==> src/rtl/bus_loader.sv <==
// UART-driven bus initiator: parses W/R/H/G byte commands, issues single-word
// picorv32-style transfers and returns response bytes. Optional macro BUS_LOADER_TIMEOUT_EN adds a bus wait limit.
module bus_loader #(
  parameter logic       HOLD_ON_RESET  = 1'b1,
  parameter logic [7:0] ACK_BYTE       = 8'h2E,
  parameter logic [7:0] ERR_BYTE       = 8'h21,
  parameter int         TIMEOUT_CYCLES = 1024
) (
  input  logic        clk,
  input  logic        reset,
  input  logic        rx_valid,
  input  logic [7:0]  rx_data,
  output logic        rx_drop,
  output logic        tx_valid,
  input  logic        tx_ready,
  output logic [7:0]  tx_data,
  output logic        mem_valid,
  input  logic        mem_ready,
  output logic [31:0] mem_addr,
  output logic [31:0] mem_wdata,
  output logic [3:0]  mem_wstrb,
  input  logic [31:0] mem_rdata,
  output logic        cpu_hold
);

  typedef enum logic [2:0] {IDLE, ADDR, DATA, BUS, RESP} state_t;

  state_t      state;
  logic [1:0]  cnt;
  logic        is_write;
  logic [31:0] addr;
  logic [31:0] wdata;
  logic [23:0] shreg;
  logic [1:0]  bytes_left;

`ifdef BUS_LOADER_TIMEOUT_EN
  logic [31:0] wait_cnt;
  logic        limit_hit;
  assign limit_hit = (wait_cnt == 32'(TIMEOUT_CYCLES - 1));
  logic unused_cfg;
  assign unused_cfg = 1'b0;
`else
  logic unused_cfg;
  assign unused_cfg = ^{ERR_BYTE, TIMEOUT_CYCLES[0]};
`endif

  always_ff @(posedge clk or posedge reset) begin
    if (reset) begin
      state      <= IDLE;
      cnt        <= 2'd0;
      is_write   <= 1'b0;
      addr       <= 32'd0;
      wdata      <= 32'd0;
      shreg      <= 24'd0;
      bytes_left <= 2'd0;
      mem_valid  <= 1'b0;
      mem_addr   <= 32'd0;
      mem_wdata  <= 32'd0;
      mem_wstrb  <= 4'h0;
      tx_valid   <= 1'b0;
      tx_data    <= 8'h00;
      rx_drop    <= 1'b0;
      cpu_hold   <= HOLD_ON_RESET;
`ifdef BUS_LOADER_TIMEOUT_EN
      wait_cnt   <= 32'd0;
`endif
    end else begin
      // Bytes that arrive while a transfer or response is in flight are lost.
      rx_drop <= rx_valid && (state == BUS || state == RESP);
      case (state)
        IDLE: begin
          if (rx_valid) begin
            case (rx_data)
              8'h57, 8'h52: begin
                is_write <= (rx_data == 8'h57);
                cnt      <= 2'd0;
                state    <= ADDR;
              end
              8'h48, 8'h47: begin
                cpu_hold   <= (rx_data == 8'h48);
                tx_valid   <= 1'b1;
                tx_data    <= ACK_BYTE;
                bytes_left <= 2'd0;
                state      <= RESP;
              end
              default: ;
            endcase
          end
        end
        ADDR: begin
          if (rx_valid) begin
            addr[{cnt, 3'b000} +: 8] <= rx_data;
            cnt <= cnt + 2'd1;
            if (cnt == 2'd3) state <= is_write ? DATA : BUS;
          end
        end
        DATA: begin
          if (rx_valid) begin
            wdata[{cnt, 3'b000} +: 8] <= rx_data;
            cnt <= cnt + 2'd1;
            if (cnt == 2'd3) state <= BUS;
          end
        end
        BUS: begin
          if (!mem_valid) begin
            mem_valid <= 1'b1;
            mem_addr  <= {addr[31:2], 2'b00};
            mem_wdata <= wdata;
            mem_wstrb <= is_write ? 4'hF : 4'h0;
`ifdef BUS_LOADER_TIMEOUT_EN
            wait_cnt  <= 32'd0;
`endif
          end else if (mem_ready) begin
            mem_valid <= 1'b0;
            tx_valid  <= 1'b1;
            state     <= RESP;
            if (is_write) begin
              tx_data    <= ACK_BYTE;
              bytes_left <= 2'd0;
            end else begin
              tx_data    <= mem_rdata[7:0];
              shreg      <= mem_rdata[31:8];
              bytes_left <= 2'd3;
            end
          end
`ifdef BUS_LOADER_TIMEOUT_EN
          else if (limit_hit) begin
            mem_valid  <= 1'b0;
            tx_valid   <= 1'b1;
            tx_data    <= ERR_BYTE;
            bytes_left <= 2'd0;
            state      <= RESP;
          end else begin
            wait_cnt <= wait_cnt + 32'd1;
          end
`endif
        end
        RESP: begin
          if (tx_ready) begin
            if (bytes_left == 2'd0) begin
              tx_valid <= 1'b0;
              state    <= IDLE;
            end else begin
              tx_data    <= shreg[7:0];
              shreg      <= {8'h00, shreg[23:8]};
              bytes_left <= bytes_left - 2'd1;
            end
          end
        end
        default: state <= IDLE;
      endcase
    end
  end

endmodule
==> config.mk <==
export PLATFORM = asap7
export DESIGN_NAME = bus_loader
export DESIGN_NICKNAME = d
export VERILOG_FILES = /design/src/rtl/bus_loader.sv
export SDC_FILE = /design/constraint.sdc
export NUM_CORES = 1
export LEC_CHECK = 0
export BUFFER_PORTS_ARGS = -buffer_cell BUFx2_ASAP7_75t_R
export CORE_MARGIN = 0.75
export CORE_UTILIZATION = 35
export CORNER = BC
export DETAILED_ROUTE_END_ITERATION = 16
export GPL_ROUTABILITY_DRIVEN = 0
export PLACE_DENSITY = 0.54
export SYNTH_ARGS = -nofsm -noshare
export SYNTH_HDL_FRONTEND = slang
export SYNTH_SLANG_ARGS = --single-unit
==> constraint.sdc <==
# times in ps, capacitances in fF
create_clock -name clk -period 1370 [get_ports clk]
set_input_delay 137 -clock clk [delete_from_list [all_inputs] [get_ports clk]]
set_output_delay 137 -clock clk [all_outputs]
set_load 5 [all_outputs]
# Yosys cells after proc, flatten, opt, wreduce, memory -nomap -nowiden
# Cells that the tools add are included.
totals:
  reg_bits: 174
  input_bits: 45
  out_inout_bits: 80
  word_cells: 115
classes:
  addsub: 3
  eq_ne: 24
  shifts: 2
  n_mux: 50
  bitwise: 1
  reduce_logical: 20
ops:
  columns: ["operator", "count"]
  rows:
  - ["$mux W24", 5]
  - ["$bwmux W32", 2]
  - ["$mux W8", 7]
  - ["$pmux W24 S2", 1]
  - ["$eq A8 B7 Y1 const B", 4]
  - ["$shift A8 B7 Y32 const A", 1]
  - ["$shiftx A8 B7 Y32", 1]
  - ["$mux W3", 9]
  - ["$pmux W8 S3", 1]
  - ["$mux W2", 10]
  - ["$ne A2 B2 Y1 const B", 10]
  - ["$pmux W3 S5", 1]
  - ["$reduce_and A7 Y1", 2]
  - ["$reduce_and A10 Y1", 1]
  - ["$mux W1", 9]
  - ["$ne A2 B1 Y1 const B", 4]
  - ["$neg A5 Y7", 1]
  - ["$eq A3 B2 Y1 const B", 2]
  - ["$pmux W2 S3", 1]
  - ["$pmux W3 S2", 1]
  - ["$reduce_and A2 Y1", 3]
  - ["$reduce_and A3 Y1", 2]
  - ["$reduce_and A6 Y1", 1]
  - ["$reduce_or A2 Y1", 3]
  - ["17 further kinds", 18]

# Depth between registers and ports, before layout
# Gate-level depths: netlist of run 1.
depth:
  depth_word: 5
  depth_mapped: 9
  ltp_nobuf: 6

# Worst setup path before layout of run 1
# No wires, ideal clock.
synth_path:
  path_type: "input to register"
  from: "in rx_data[0]"
  to: "reg tx_data[6]"
  setup_ps: 14.6
  arrival_time_ps: 294.2
  required_time_ps: 1355.4
  slack_ps: 1061.2
  path_stages: 9
  path_buffers: 3
  path_cell_list: "BUFx2 > NAND2x1 > OR3x1 > AO21x1 > AO221x1 > BUFx6f > BUFx12f > NAND2x2 > OA21x2"
synth_via:
  elab_chain_len: 4
  word_cells_on_any_way: 5
  cone_classes: "eq/ne (3); reduce/logical (2)"
synth_lines:
  columns: ["element", "line", "rtl"]
  rows:
  - ["from (decl)", "12", "input logic [7:0] rx_data,"]
  - ["$eq A8 B7 Y1", "73", "case (rx_data)"]
  - ["$reduce_or A2 Y1 (*)", "73", null]
  - ["$ne A2 B1 Y1 (no line) (*)", null, null]
  - ["$reduce_and A7 Y1 (no line) (*)", null, null]
  - ["to (signal assigned)", "121", "tx_data <= mem_rdata[7:0];"]
  - ["to (signal assigned)", "144", "tx_data <= shreg[7:0];"]
  - ["to (decl)", "16", "output logic [7:0] tx_data,"]
# Mark *: on every way between the ends. The rest lies on a longest branch, timed or not.
# A chain may end at the register's enable or synchronous reset.

# Worst setup path after layout of run 1
layout_path:
  from: "reg state[1]"
  to: "reg mem_addr[24]"
layout_via:
  elab_chain_len: 2
layout_lines:
  columns: ["element", "line", "rtl"]
  rows:
  - ["from (decl)", "28", "state_t state;"]
  - ["from (signal assigned)", "94", "if (cnt == 2'd3) state <= is_write ? DATA : BUS;"]
  - ["$eq A3 B2 Y1", "70", "case (state)"]
  - ["$reduce_and A2 Y1 (no line)", null, null]
  - ["to (signal assigned)", "107", "mem_addr <= {addr[31:2], 2'b00};"]
  - ["to (decl)", "19", "output logic [31:0] mem_addr,"]
# No other way between the ends.

==> impl_metrics.env, run 1 <==
export IMPL_synth_avg_cell_area_sq_um=0.152
export IMPL_hold_buffers=0
export IMPL_maxCapViolCount=0
export IMPL_slew_viol_final=33
export IMPL_coreArea_sq_um=322
export IMPL_cts_buffer_depth=2
export IMPL_final_setup_viol_count=0
export IMPL_cts_resized=0
export IMPL_p_leak_nw=63.2
export IMPL_route_detailed_wl_per_inst_um=1.91
export IMPL_setup_slack_ps=1029
export IMPL_finalCriticalPeriod_ps=341
export IMPL_crit_required_ps=1417
export IMPL_fin_util=0.421
export IMPL_ios=125
export IMPL_cts_htree_levels=4
export IMPL_ys_seq_area_frac=0.558
export IMPL_antenna_diode_count=0
export IMPL_hold_ws_ps=39.1
export IMPL_die_w_um=19.6
export IMPL_drt_first_pass_iters=4
export IMPL_grt_max_degree=123
export IMPL_worstHoldStart="cpu_hold"
export IMPL_yosysWarnings=1
export IMPL_worst_setup_path_type="flip-flop to flip-flop"
export IMPL_place_ws_ps=1022
export IMPL_grt_pass1_wl_um=3500
export IMPL_tightestPinTransition_ps=353
export IMPL_endpoint_kind="flip-flop"
export IMPL_syn_cell_area_sq_um=115
export IMPL_worst_path_max_fanout=75
export IMPL_routed_wl_um=2200
export IMPL_relSlewSlack=-0.104
export IMPL_dieArea_sq_um=385
export IMPL_synthDistinctLibCells=38
export IMPL_design_area_sq_um=136
export IMPL_fin_nets=1052
export IMPL_num_rows=66
export IMPL_clock_latency_ps=64
export IMPL_critPathArrivalTime_ps=388
export IMPL_grt_overflow_total=0
export IMPL_violations="slew limit"
export IMPL_clock_fmax_mhz=2930
export IMPL_hold_depth=1
export IMPL_cts_tree="done"
export IMPL_r2r_end="mem_addr[24]"
export IMPL_setup_tns_final_ps=0
export IMPL_vias=7289
export IMPL_rsz0062_at_grt="no"
export IMPL_syn_inst=753
export IMPL_dp_hpwl_um=1490
export IMPL_clk_pin_slew_ps=12
export IMPL_drtIter0Drc=158
export IMPL_syn_to_final_growth_pct=18.1
export IMPL_r2r_slack_ps=1029
export IMPL_min_to="cpu_hold"
export IMPL_clock_sinks=169
export IMPL_antenna_left=0
export IMPL_fin_crit_sh=0.249
export IMPL_nFillCells=1710
export IMPL_ir_drop_mv=1.51
export IMPL_hold_path_class="flip-flop to flip-flop"
export IMPL_grt_pass1_vias=6630
export IMPL_status="finished with violations"
export IMPL_cts_buffers=17
export IMPL_detailed_place_area_sq_um=131
export IMPL_fin_worst_skew_ps=4.21
export IMPL_grt_use_total=0.0716
export IMPL_drive_gt1_frac=0.306
export IMPL_r2r_cells=5
export IMPL_powerDensity_nw_per_um2=6480
export IMPL_io_buffers=122
export IMPL_r2r_start="state[1]"
export IMPL_root_buffer="BUFx4"
export IMPL_die_height_um=19.6
export IMPL_initial_core_util=0.356
export IMPL_cts_setup_buffers=0
export IMPL_viasPerCell=6.33
export IMPL_hold_viol=0
export IMPL_drc=0
export IMPL_start_kind="flip-flop"
export IMPL_ys_ff_latch=169
==> cells in the mapped netlist (all sizes together) <==
master,count,area (sq um)
AND3,19,1.68
AO222,1,0.175
TIEHI,1,0.0437
AOI221,5,1.02
AND4,2,0.204
XOR2,1,0.160
AO32,4,0.467
AO221,2,0.292
OA211,18,2.10
AND5,1,0.117
OR3,7,0.612
AOI21,18,2.10
NOR2,20,1.75
OA21,117,11.9
OA31,1,0.219
OR4,3,0.306
OR5,4,0.467
OAI21,2,0.233
NAND2,140,12.4
AO211,1,0.233
BUF,58,4.64
XNOR2,1,0.160
OA22,1,0.146
OR2,3,0.262
DFFASRHQN,169,64.1
INV,107,4.68
TIELO,1,0.0437
NAND3,2,0.321
AND2,8,0.758
OAI22,2,0.292
AO21,34,2.97
==> flip-flops by register name, summed over array words and instances, names as in the netlist <==
signal / flops
mem_wdata: 32
wdata: 32
addr: 30
mem_addr: 30
shreg: 24
tx_data: 8
state: 3
bytes_left: 2
cnt: 2
cpu_hold: 1
is_write: 1
mem_valid: 1
mem_wstrb: 1
rx_drop: 1
tx_valid: 1
==> worst max-delay path by stage <==
stage,cells after the start,startpoint,end
after floorplan,1,reset,cpu_hold
after global placement,7,rx_data[3],tx_data[0]
after detailed placement,7,rx_data[6],tx_data[1]
after CTS,6,state[1],tx_data[7]
after global routing,5,state[1],mem_addr[24]
final,5,state[1],mem_addr[24]
==> layout make-up <==
| class | count | area (sq um) | share of cell area |
|---|---|---|---|
| sequential | 169 | 64.1 | 0.473 |
| multi-input combinational | 417 | 41.5 | 0.306 |
| timing repair buffer | 124 | 9.13 | 0.0673 |
| tie | 171 | 7.48 | 0.0552 |
| inverter | 107 | 4.71 | 0.0347 |
| clock buffer | 22 | 4.10 | 0.0302 |
| tap | 132 | 3.85 | 0.0284 |
| clock inverter | 9 | 0.773 | 0.00570 |
==> layer usage <==
layer	up-vias	global-route usage	routed length, um
M1	2746	-	-
M2	4171	0.167	913
M3	303	0.141	1060
M4	69	0.0259	164
M5	0	0.0182	56
M6	0	0	0
M7	-	0	0
==> kinds of logic (layout without fill, tap and decap cells) <==
logic type      Yosys count  after routing  share of synthesized area
other cells               2            171                   0.000762
xor+xnor                  2              2                    0.00279
compound gates          206            206                      0.193
buf+inv                 165            262                     0.0811
flops                   169            169                      0.558
simple gates            209            209                      0.164
==> stage by stage <==
step                      total power, mW  std cells
after floorplan                     0.669        922
after global placement              0.727       1120
after detailed placement            0.728       1120
after CTS                           0.886       1151
after global routing                0.911       1151
final                               0.879       1151
==> cell usage in the layout (no fill, tap or decap), types with 16 or more instances in the layout <==
cell           n
AND3x1        17
AO21x1        34
AOI21x1       18
BUFx10        16
BUFx2        124
DFFASRHQNx1  169
INVx1        106
NAND2x1      138
NOR2x1        20
OA211x2       18
OA21x2       117
TIEHIx1      169
==> where the power goes <==
part	internal (mW)	total [mW]	leakage, nW	switching (mW)
Combinational	0.167	0.365	39.0	0.197
Clock	0.0860	0.158	4.40	0.0717
Sequential	0.299	0.357	19.8	0.0576
Total	0.552	0.879	63.2	0.327
==> critical path, cell delays in order (launching register included) <==
cell and delay [ps]:
DFFASRHQNx1 69, NOR2x1 27, AND3x4 42, BUFx3 74, NAND2x1 22, OA21x2 19
Note: power is estimated with default switching activity, not from simulation.
==> inputs of run 2 (changes only) <==
==> constraint.sdc (replaced) <==
# times in ps, capacitances in fF
create_clock -name clk -period 326 [get_ports clk]
set_input_delay 32.6 -clock clk [delete_from_list [all_inputs] [get_ports clk]]
set_output_delay 32.6 -clock clk [all_outputs]
set_load 5 [all_outputs]
==> run 2 against run 1 <==
Compared with the run above: the flow now finishes without violations; sequential cell count unchanged; sequential share of layout area down 2.1 points; utilization increased by 2.0 points; via count up 4.3%; total power rose to 4.3 times the previous value; non-clock buffer count up 60; wire length is 2.9% higher; worst setup slack got worse by 980 ps; maximum frequency increased by 21%; cell area up 4.7%; largest power group unchanged.
==> impl_metrics.env, run 2 (synthesis results as in run 1) <==
export IMPL_worstHoldStart="rx_valid"
export IMPL_clock_sinks=169
export IMPL_r2r_slack_ps=45
export IMPL_setup_tns_final_ps=0
export IMPL_grt_pass1_vias=6978
export IMPL_fin_worst_skew_ps=4.84
export IMPL_cts_buffers=17
export IMPL_drive_gt1_frac=0.345
export IMPL_status="finished clean"
export IMPL_die_height_um=19.6
export IMPL_ir_drop_mv=5.49
export IMPL_cts_tree="done"
export IMPL_worst_path_max_fanout=73
export IMPL_reg_largest_list="mem_wdata x32, wdata x32"
export IMPL_slowest_stage="DFFASRHQNx1"
export IMPL_slew_viol_final=0
export IMPL_route_detailed_wl_per_inst_um=1.86
export IMPL_vias=7599
export IMPL_fin_util=0.440
export IMPL_antenna_diode_count=0
export IMPL_p_leak_nw=67.1
export IMPL_worst_path_dominant_cell_family="simple AND/OR/NAND/NOR gates"
export IMPL_cts_resized=0
export IMPL_crit_required_ps=375
export IMPL_grt_max_degree=74
export IMPL_initial_core_util=0.356
export IMPL_root_buffer="BUFx4"
export IMPL_hold_ws_ps=3.69
export IMPL_layout_commonest_cell="BUFx2"
export IMPL_final_cell_mix="BUFx2, DFFASRHQNx1, TIEHIx1, NAND2x1, OA21x2"
export IMPL_die_w_um=19.6
export IMPL_drtIter0Drc=210
export IMPL_clk_pin_slew_ps=14
export IMPL_drt_first_pass_iters=4
export IMPL_clock_latency_ps=65
export IMPL_coreArea_sq_um=322
export IMPL_wl_m3_um=1090
export IMPL_rsz0062_at_grt="no"
export IMPL_cts_setup_buffers=0
export IMPL_fin_nets=1112
export IMPL_path_buf_inv=1
export IMPL_grt_pass1_wl_um=3630
export IMPL_syn_to_final_growth_pct=23.6
export IMPL_r2r_start="state[1]"
export IMPL_endpoint_kind="flip-flop"
export IMPL_cts_htree_levels=4
export IMPL_grt_use_total=0.0742
export IMPL_cts_buffer_depth=2
export IMPL_final_setup_viol_count=0
export IMPL_num_rows=66
export IMPL_slowest_delay_ps=71
export IMPL_wl_m2_um=948
export IMPL_crit_start="state[1]"
export IMPL_grt_overflow_total=0
export IMPL_fin_crit_sh=0.863
export IMPL_routed_wl_um=2260
export IMPL_powerDensity_nw_per_um2=26600
export IMPL_tightestPinTransition_ps=222
export IMPL_antenna_left=0
export IMPL_start_kind="flip-flop"
export IMPL_relSlewSlack=0.306
export IMPL_viasPerCell=6.27
export IMPL_maxCapViolCount=0
export IMPL_clock_fmax_mhz=3560
export IMPL_dieArea_sq_um=385
export IMPL_hold_path_class="primary input to flip-flop"
export IMPL_wl_m4_um=155
export IMPL_critPathArrivalTime_ps=330
export IMPL_drc=0
export IMPL_hold_buffers=51
export IMPL_io_buffers=122
export IMPL_ios=125
export IMPL_worst_setup_path_type="flip-flop to flip-flop"
export IMPL_dp_hpwl_um=1520
export IMPL_hold_viol=0
export IMPL_cp_cell_sequence="NOR2x1 -> AND3x4 -> BUFx6f -> NAND2x1 -> OA21x2"
export IMPL_finalCriticalPeriod_ps=281
-- run 2: final timing paths --
path / endpoint / cells after the start
max: mem_wdata[27] / 5
max in group asynchronous: shreg[16] / 6
max reg2reg: mem_wdata[27] / 5
min reg2reg: cpu_hold / 1
min: rx_drop / 3
min in group asynchronous: rx_drop / 4
-- run 2: tightest hold or removal path: stages --
cell    delay, ps
BUFx2          11
BUFx2          18
OA21x2         15
-- run 2: metal layers --
| metal | global-route usage | vias up | part of all wire |
|---|---|---|---|
| M1 | - | 2868 | - |
| M2 | 0.177 | 4332 | 0.42 |
| M3 | 0.144 | 324 | 0.48 |
| M4 | 0.0225 | 75 | 0.069 |
| M5 | 0.0211 | 0 | 0.027 |
| M6 | 0 | 0 | 0 |
| M7 | 0 | - | 0 |
-- run 2: area by class of cell --
cell class | count | area [sq um]
clock buffer | 21 | 4.30
fill | 1674 | 180
tie | 171 | 7.48
inverter | 107 | 4.71
clock inverter | 11 | 2.16
sequential | 169 | 64.1
timing repair buffer | 184 | 13.9
tap | 132 | 3.85
multi-input combinational | 417 | 41.5
-- run 2: through the flow --
stage          setup WS [ps]  cell area [sq um]  power (mW)  instances
6_report                44.8                142        3.78       1212
5_1_grt                 36.7                142        3.91       1212
4_1_cts                 50.4                142        3.80       1212
3_5_place_dp            55.0                132        3.06       1129
3_3_place_gp            58.1                132        3.05       1129
2_1_floorplan           71.3                122        2.80        922
-- run 2: power breakdown --
group / total, mW / internal, mW / switching, mW
sequential: 1.48 / 1.25 / 0.229
clock: 0.732 / 0.398 / 0.334
combinational: 1.56 / 0.716 / 0.846
total: 3.78 / 2.37 / 1.41
==> inputs of run 3 (changes only) <==
--- a/config.mk
+++ b/config.mk
@@ -11,7 +11,7 @@
 export CORNER = BC
 export DETAILED_ROUTE_END_ITERATION = 16
 export GPL_ROUTABILITY_DRIVEN = 0
-export PLACE_DENSITY = 0.54
+export PLACE_DENSITY = 0.58
 export SYNTH_ARGS = -nofsm -noshare
 export SYNTH_HDL_FRONTEND = slang
 export SYNTH_SLANG_ARGS = --single-unit
==> run 3 against run 2 <==
Compared with the run above: the run now ends with hold timing unresolved; clock power is 3.6% lower; maximum frequency is 1.8% higher; critical path depth stayed put; first-iteration DRC count is 20% lower; count of clock-buffer cells in the layout is 1 lower; critical path type unchanged.
==> impl_metrics.env, run 3 (synthesis results as in run 1) <==
export IMPL_status="finished with violations"
export IMPL_violations="hold timing"
export IMPL_setup_tns_final_ps=0
export IMPL_grt_pass1_vias=6926
export IMPL_fin_crit_sh=0.848
export IMPL_grt_use_total=0.0728
export IMPL_slew_viol_final=0
export IMPL_clock_sinks=169
export IMPL_antenna_diode_count=0
export IMPL_drc=0
export IMPL_start_kind="flip-flop"
export IMPL_cts_buffers=17
export IMPL_powerDensity_nw_per_um2=26600
export IMPL_endpoint_kind="flip-flop"
export IMPL_detailed_place_area_sq_um=132
export IMPL_finalCriticalPeriod_ps=276
export IMPL_route_detailed_wl_per_inst_um=1.83
export IMPL_initial_core_util=0.356
export IMPL_syn_to_final_growth_pct=22.9
export IMPL_routed_wl_um=2210
export IMPL_hold_path_class="primary input to asynchronous set/reset pin"
export IMPL_clock_power_share=0.188
export IMPL_clock_fmax_mhz=3620
export IMPL_place_inst=1129
export IMPL_reg_largest_list="mem_wdata x32, wdata x32"
export IMPL_crit_required_ps=374
export IMPL_nFillCells=1659
export IMPL_dieArea_sq_um=385
export IMPL_switching_share=0.375
export IMPL_dp_hpwl_um=1490
export IMPL_ir_drop_mv=5.50
export IMPL_fin_cells=1211
export IMPL_cts_buffer_depth=2
export IMPL_ios=125
export IMPL_worst_path_max_fanout=83
export IMPL_drt_first_pass_iters=4
export IMPL_final_setup_viol_count=0
export IMPL_cts_tree="done"
export IMPL_viasPerCell=6.25
export IMPL_clock_latency_ps=66
export IMPL_rsz0062_at_grt="no"
export IMPL_relSlewSlack=0.318
export IMPL_grt_max_degree=84
export IMPL_clk_pin_slew_ps=13
export IMPL_drtIter0Drc=167
export IMPL_seqPwrFrac=0.394
export IMPL_p_leak_nw=66.7
export IMPL_cts_htree_levels=4
export IMPL_worst_setup_path_type="flip-flop to flip-flop"
export IMPL_critPathArrivalTime_ps=325
export IMPL_final_cell_mix="BUFx2, DFFASRHQNx1, TIEHIx1, NAND2x1, OA21x2"
export IMPL_p_int_mw=2.34
export IMPL_tightestPinTransition_ps=218
export IMPL_coreArea_sq_um=322
export IMPL_grt_pass1_wl_um=3570
export IMPL_switching_power_mw=1.41
export IMPL_die_height_um=19.6
export IMPL_layout_commonest_cell="BUFx2"
export IMPL_combinationalPowerShare=0.418
export IMPL_io_buffers=122
export IMPL_design_area_sq_um=141
export IMPL_p_total_mw=3.75
export IMPL_vias=7571
export IMPL_drive_gt1_frac=0.345
export IMPL_hold_viol=10
export IMPL_fin_worst_skew_ps=5.68
export IMPL_num_rows=66
export IMPL_die_w_um=19.6
export IMPL_maxCapViolCount=0
export IMPL_root_buffer="BUFx4"
export IMPL_hold_ws_ps=-5.11
export IMPL_antenna_left=0
export IMPL_fin_nets=1111
export IMPL_grt_overflow_total=0
[run 3: cell types whose count changed in the layout (fill, tap and decap cells not counted), sizes merged]
cell and change:
BUF -2, INV +3, CKINVDC -2
[run 3: critical path, cell delays in order (launching register included)]
cell,delay [ps]
DFFASRHQNx1,70
NOR2x1,25
AND3x4,29
BUFx6f,19
NAND2x1,30
OA21x2,19
[run 3: cell type report]
class	instances	area, sq um	share of cell area
Sequential cell	169	64.1	0.454
Clock inverter	12	1.87	0.0132
Inverter	107	4.71	0.0334
Tie cell	171	7.48	0.0530
Tap cell	132	3.85	0.0273
Clock buffer	20	4.01	0.0284
Multi-Input combinational cell	417	41.5	0.294
Timing Repair Buffer	183	13.7	0.0969
[run 3: metal layers]
layer / global-route usage / vias up / routed length, um
M6: 0 / 0 / 0
M2: 0.175 / 4304 / 934
M4: 0.0221 / 69 / 148
M5: 0.0178 / 0 / 49
M7: 0 / - / 0
M3: 0.142 / 333 / 1080
M1: - / 2865 / -
[run 3: repair_timing]
item / CTS / global route
hold endpoints to repair: 116 / 2
hold buffers: 48 / 2
setup buffers: 0 / 0
resized for setup: 0 / 0
[run 3: final timing paths]
check / from / slack [ps] / to / cells past startpoint
worst max-delay path: state[1] / 50 / mem_wdata[28] / 5
worst min-delay path: reset / -5 / tx_data[1] / 3
worst max register to register: state[1] / 50 / mem_wdata[28] / 5
worst min register to register: shreg[14] / 39 / shreg[14] / 1
max in group asynchronous: reset / 233 / wdata[28] / 4
min in group clk: rx_valid / 2 / rx_drop / 3
[run 3: power by group through the flow]
stage                     clock [mW]  combinational (mW)  sequential (mW)
after detailed placement           0                1.56             1.50
after floorplan                    0                1.34             1.47
after global routing           0.739                1.64             1.50
after CTS                      0.714                1.58             1.48
final                          0.706                1.57             1.48
after global placement             0                1.55             1.50
[run 3: stage by stage]
| stage | setup WS [ps] | utilization |
|---|---|---|
| 5_1_grt | 42.7 | 0.438 |
| 4_1_cts | 54.1 | 0.437 |
| 6_report | 49.7 | 0.438 |
| 3_3_place_gp | 63.0 | 0.408 |
| 2_1_floorplan | 71.3 | - |
| 3_5_place_dp | 59.1 | 0.408 |
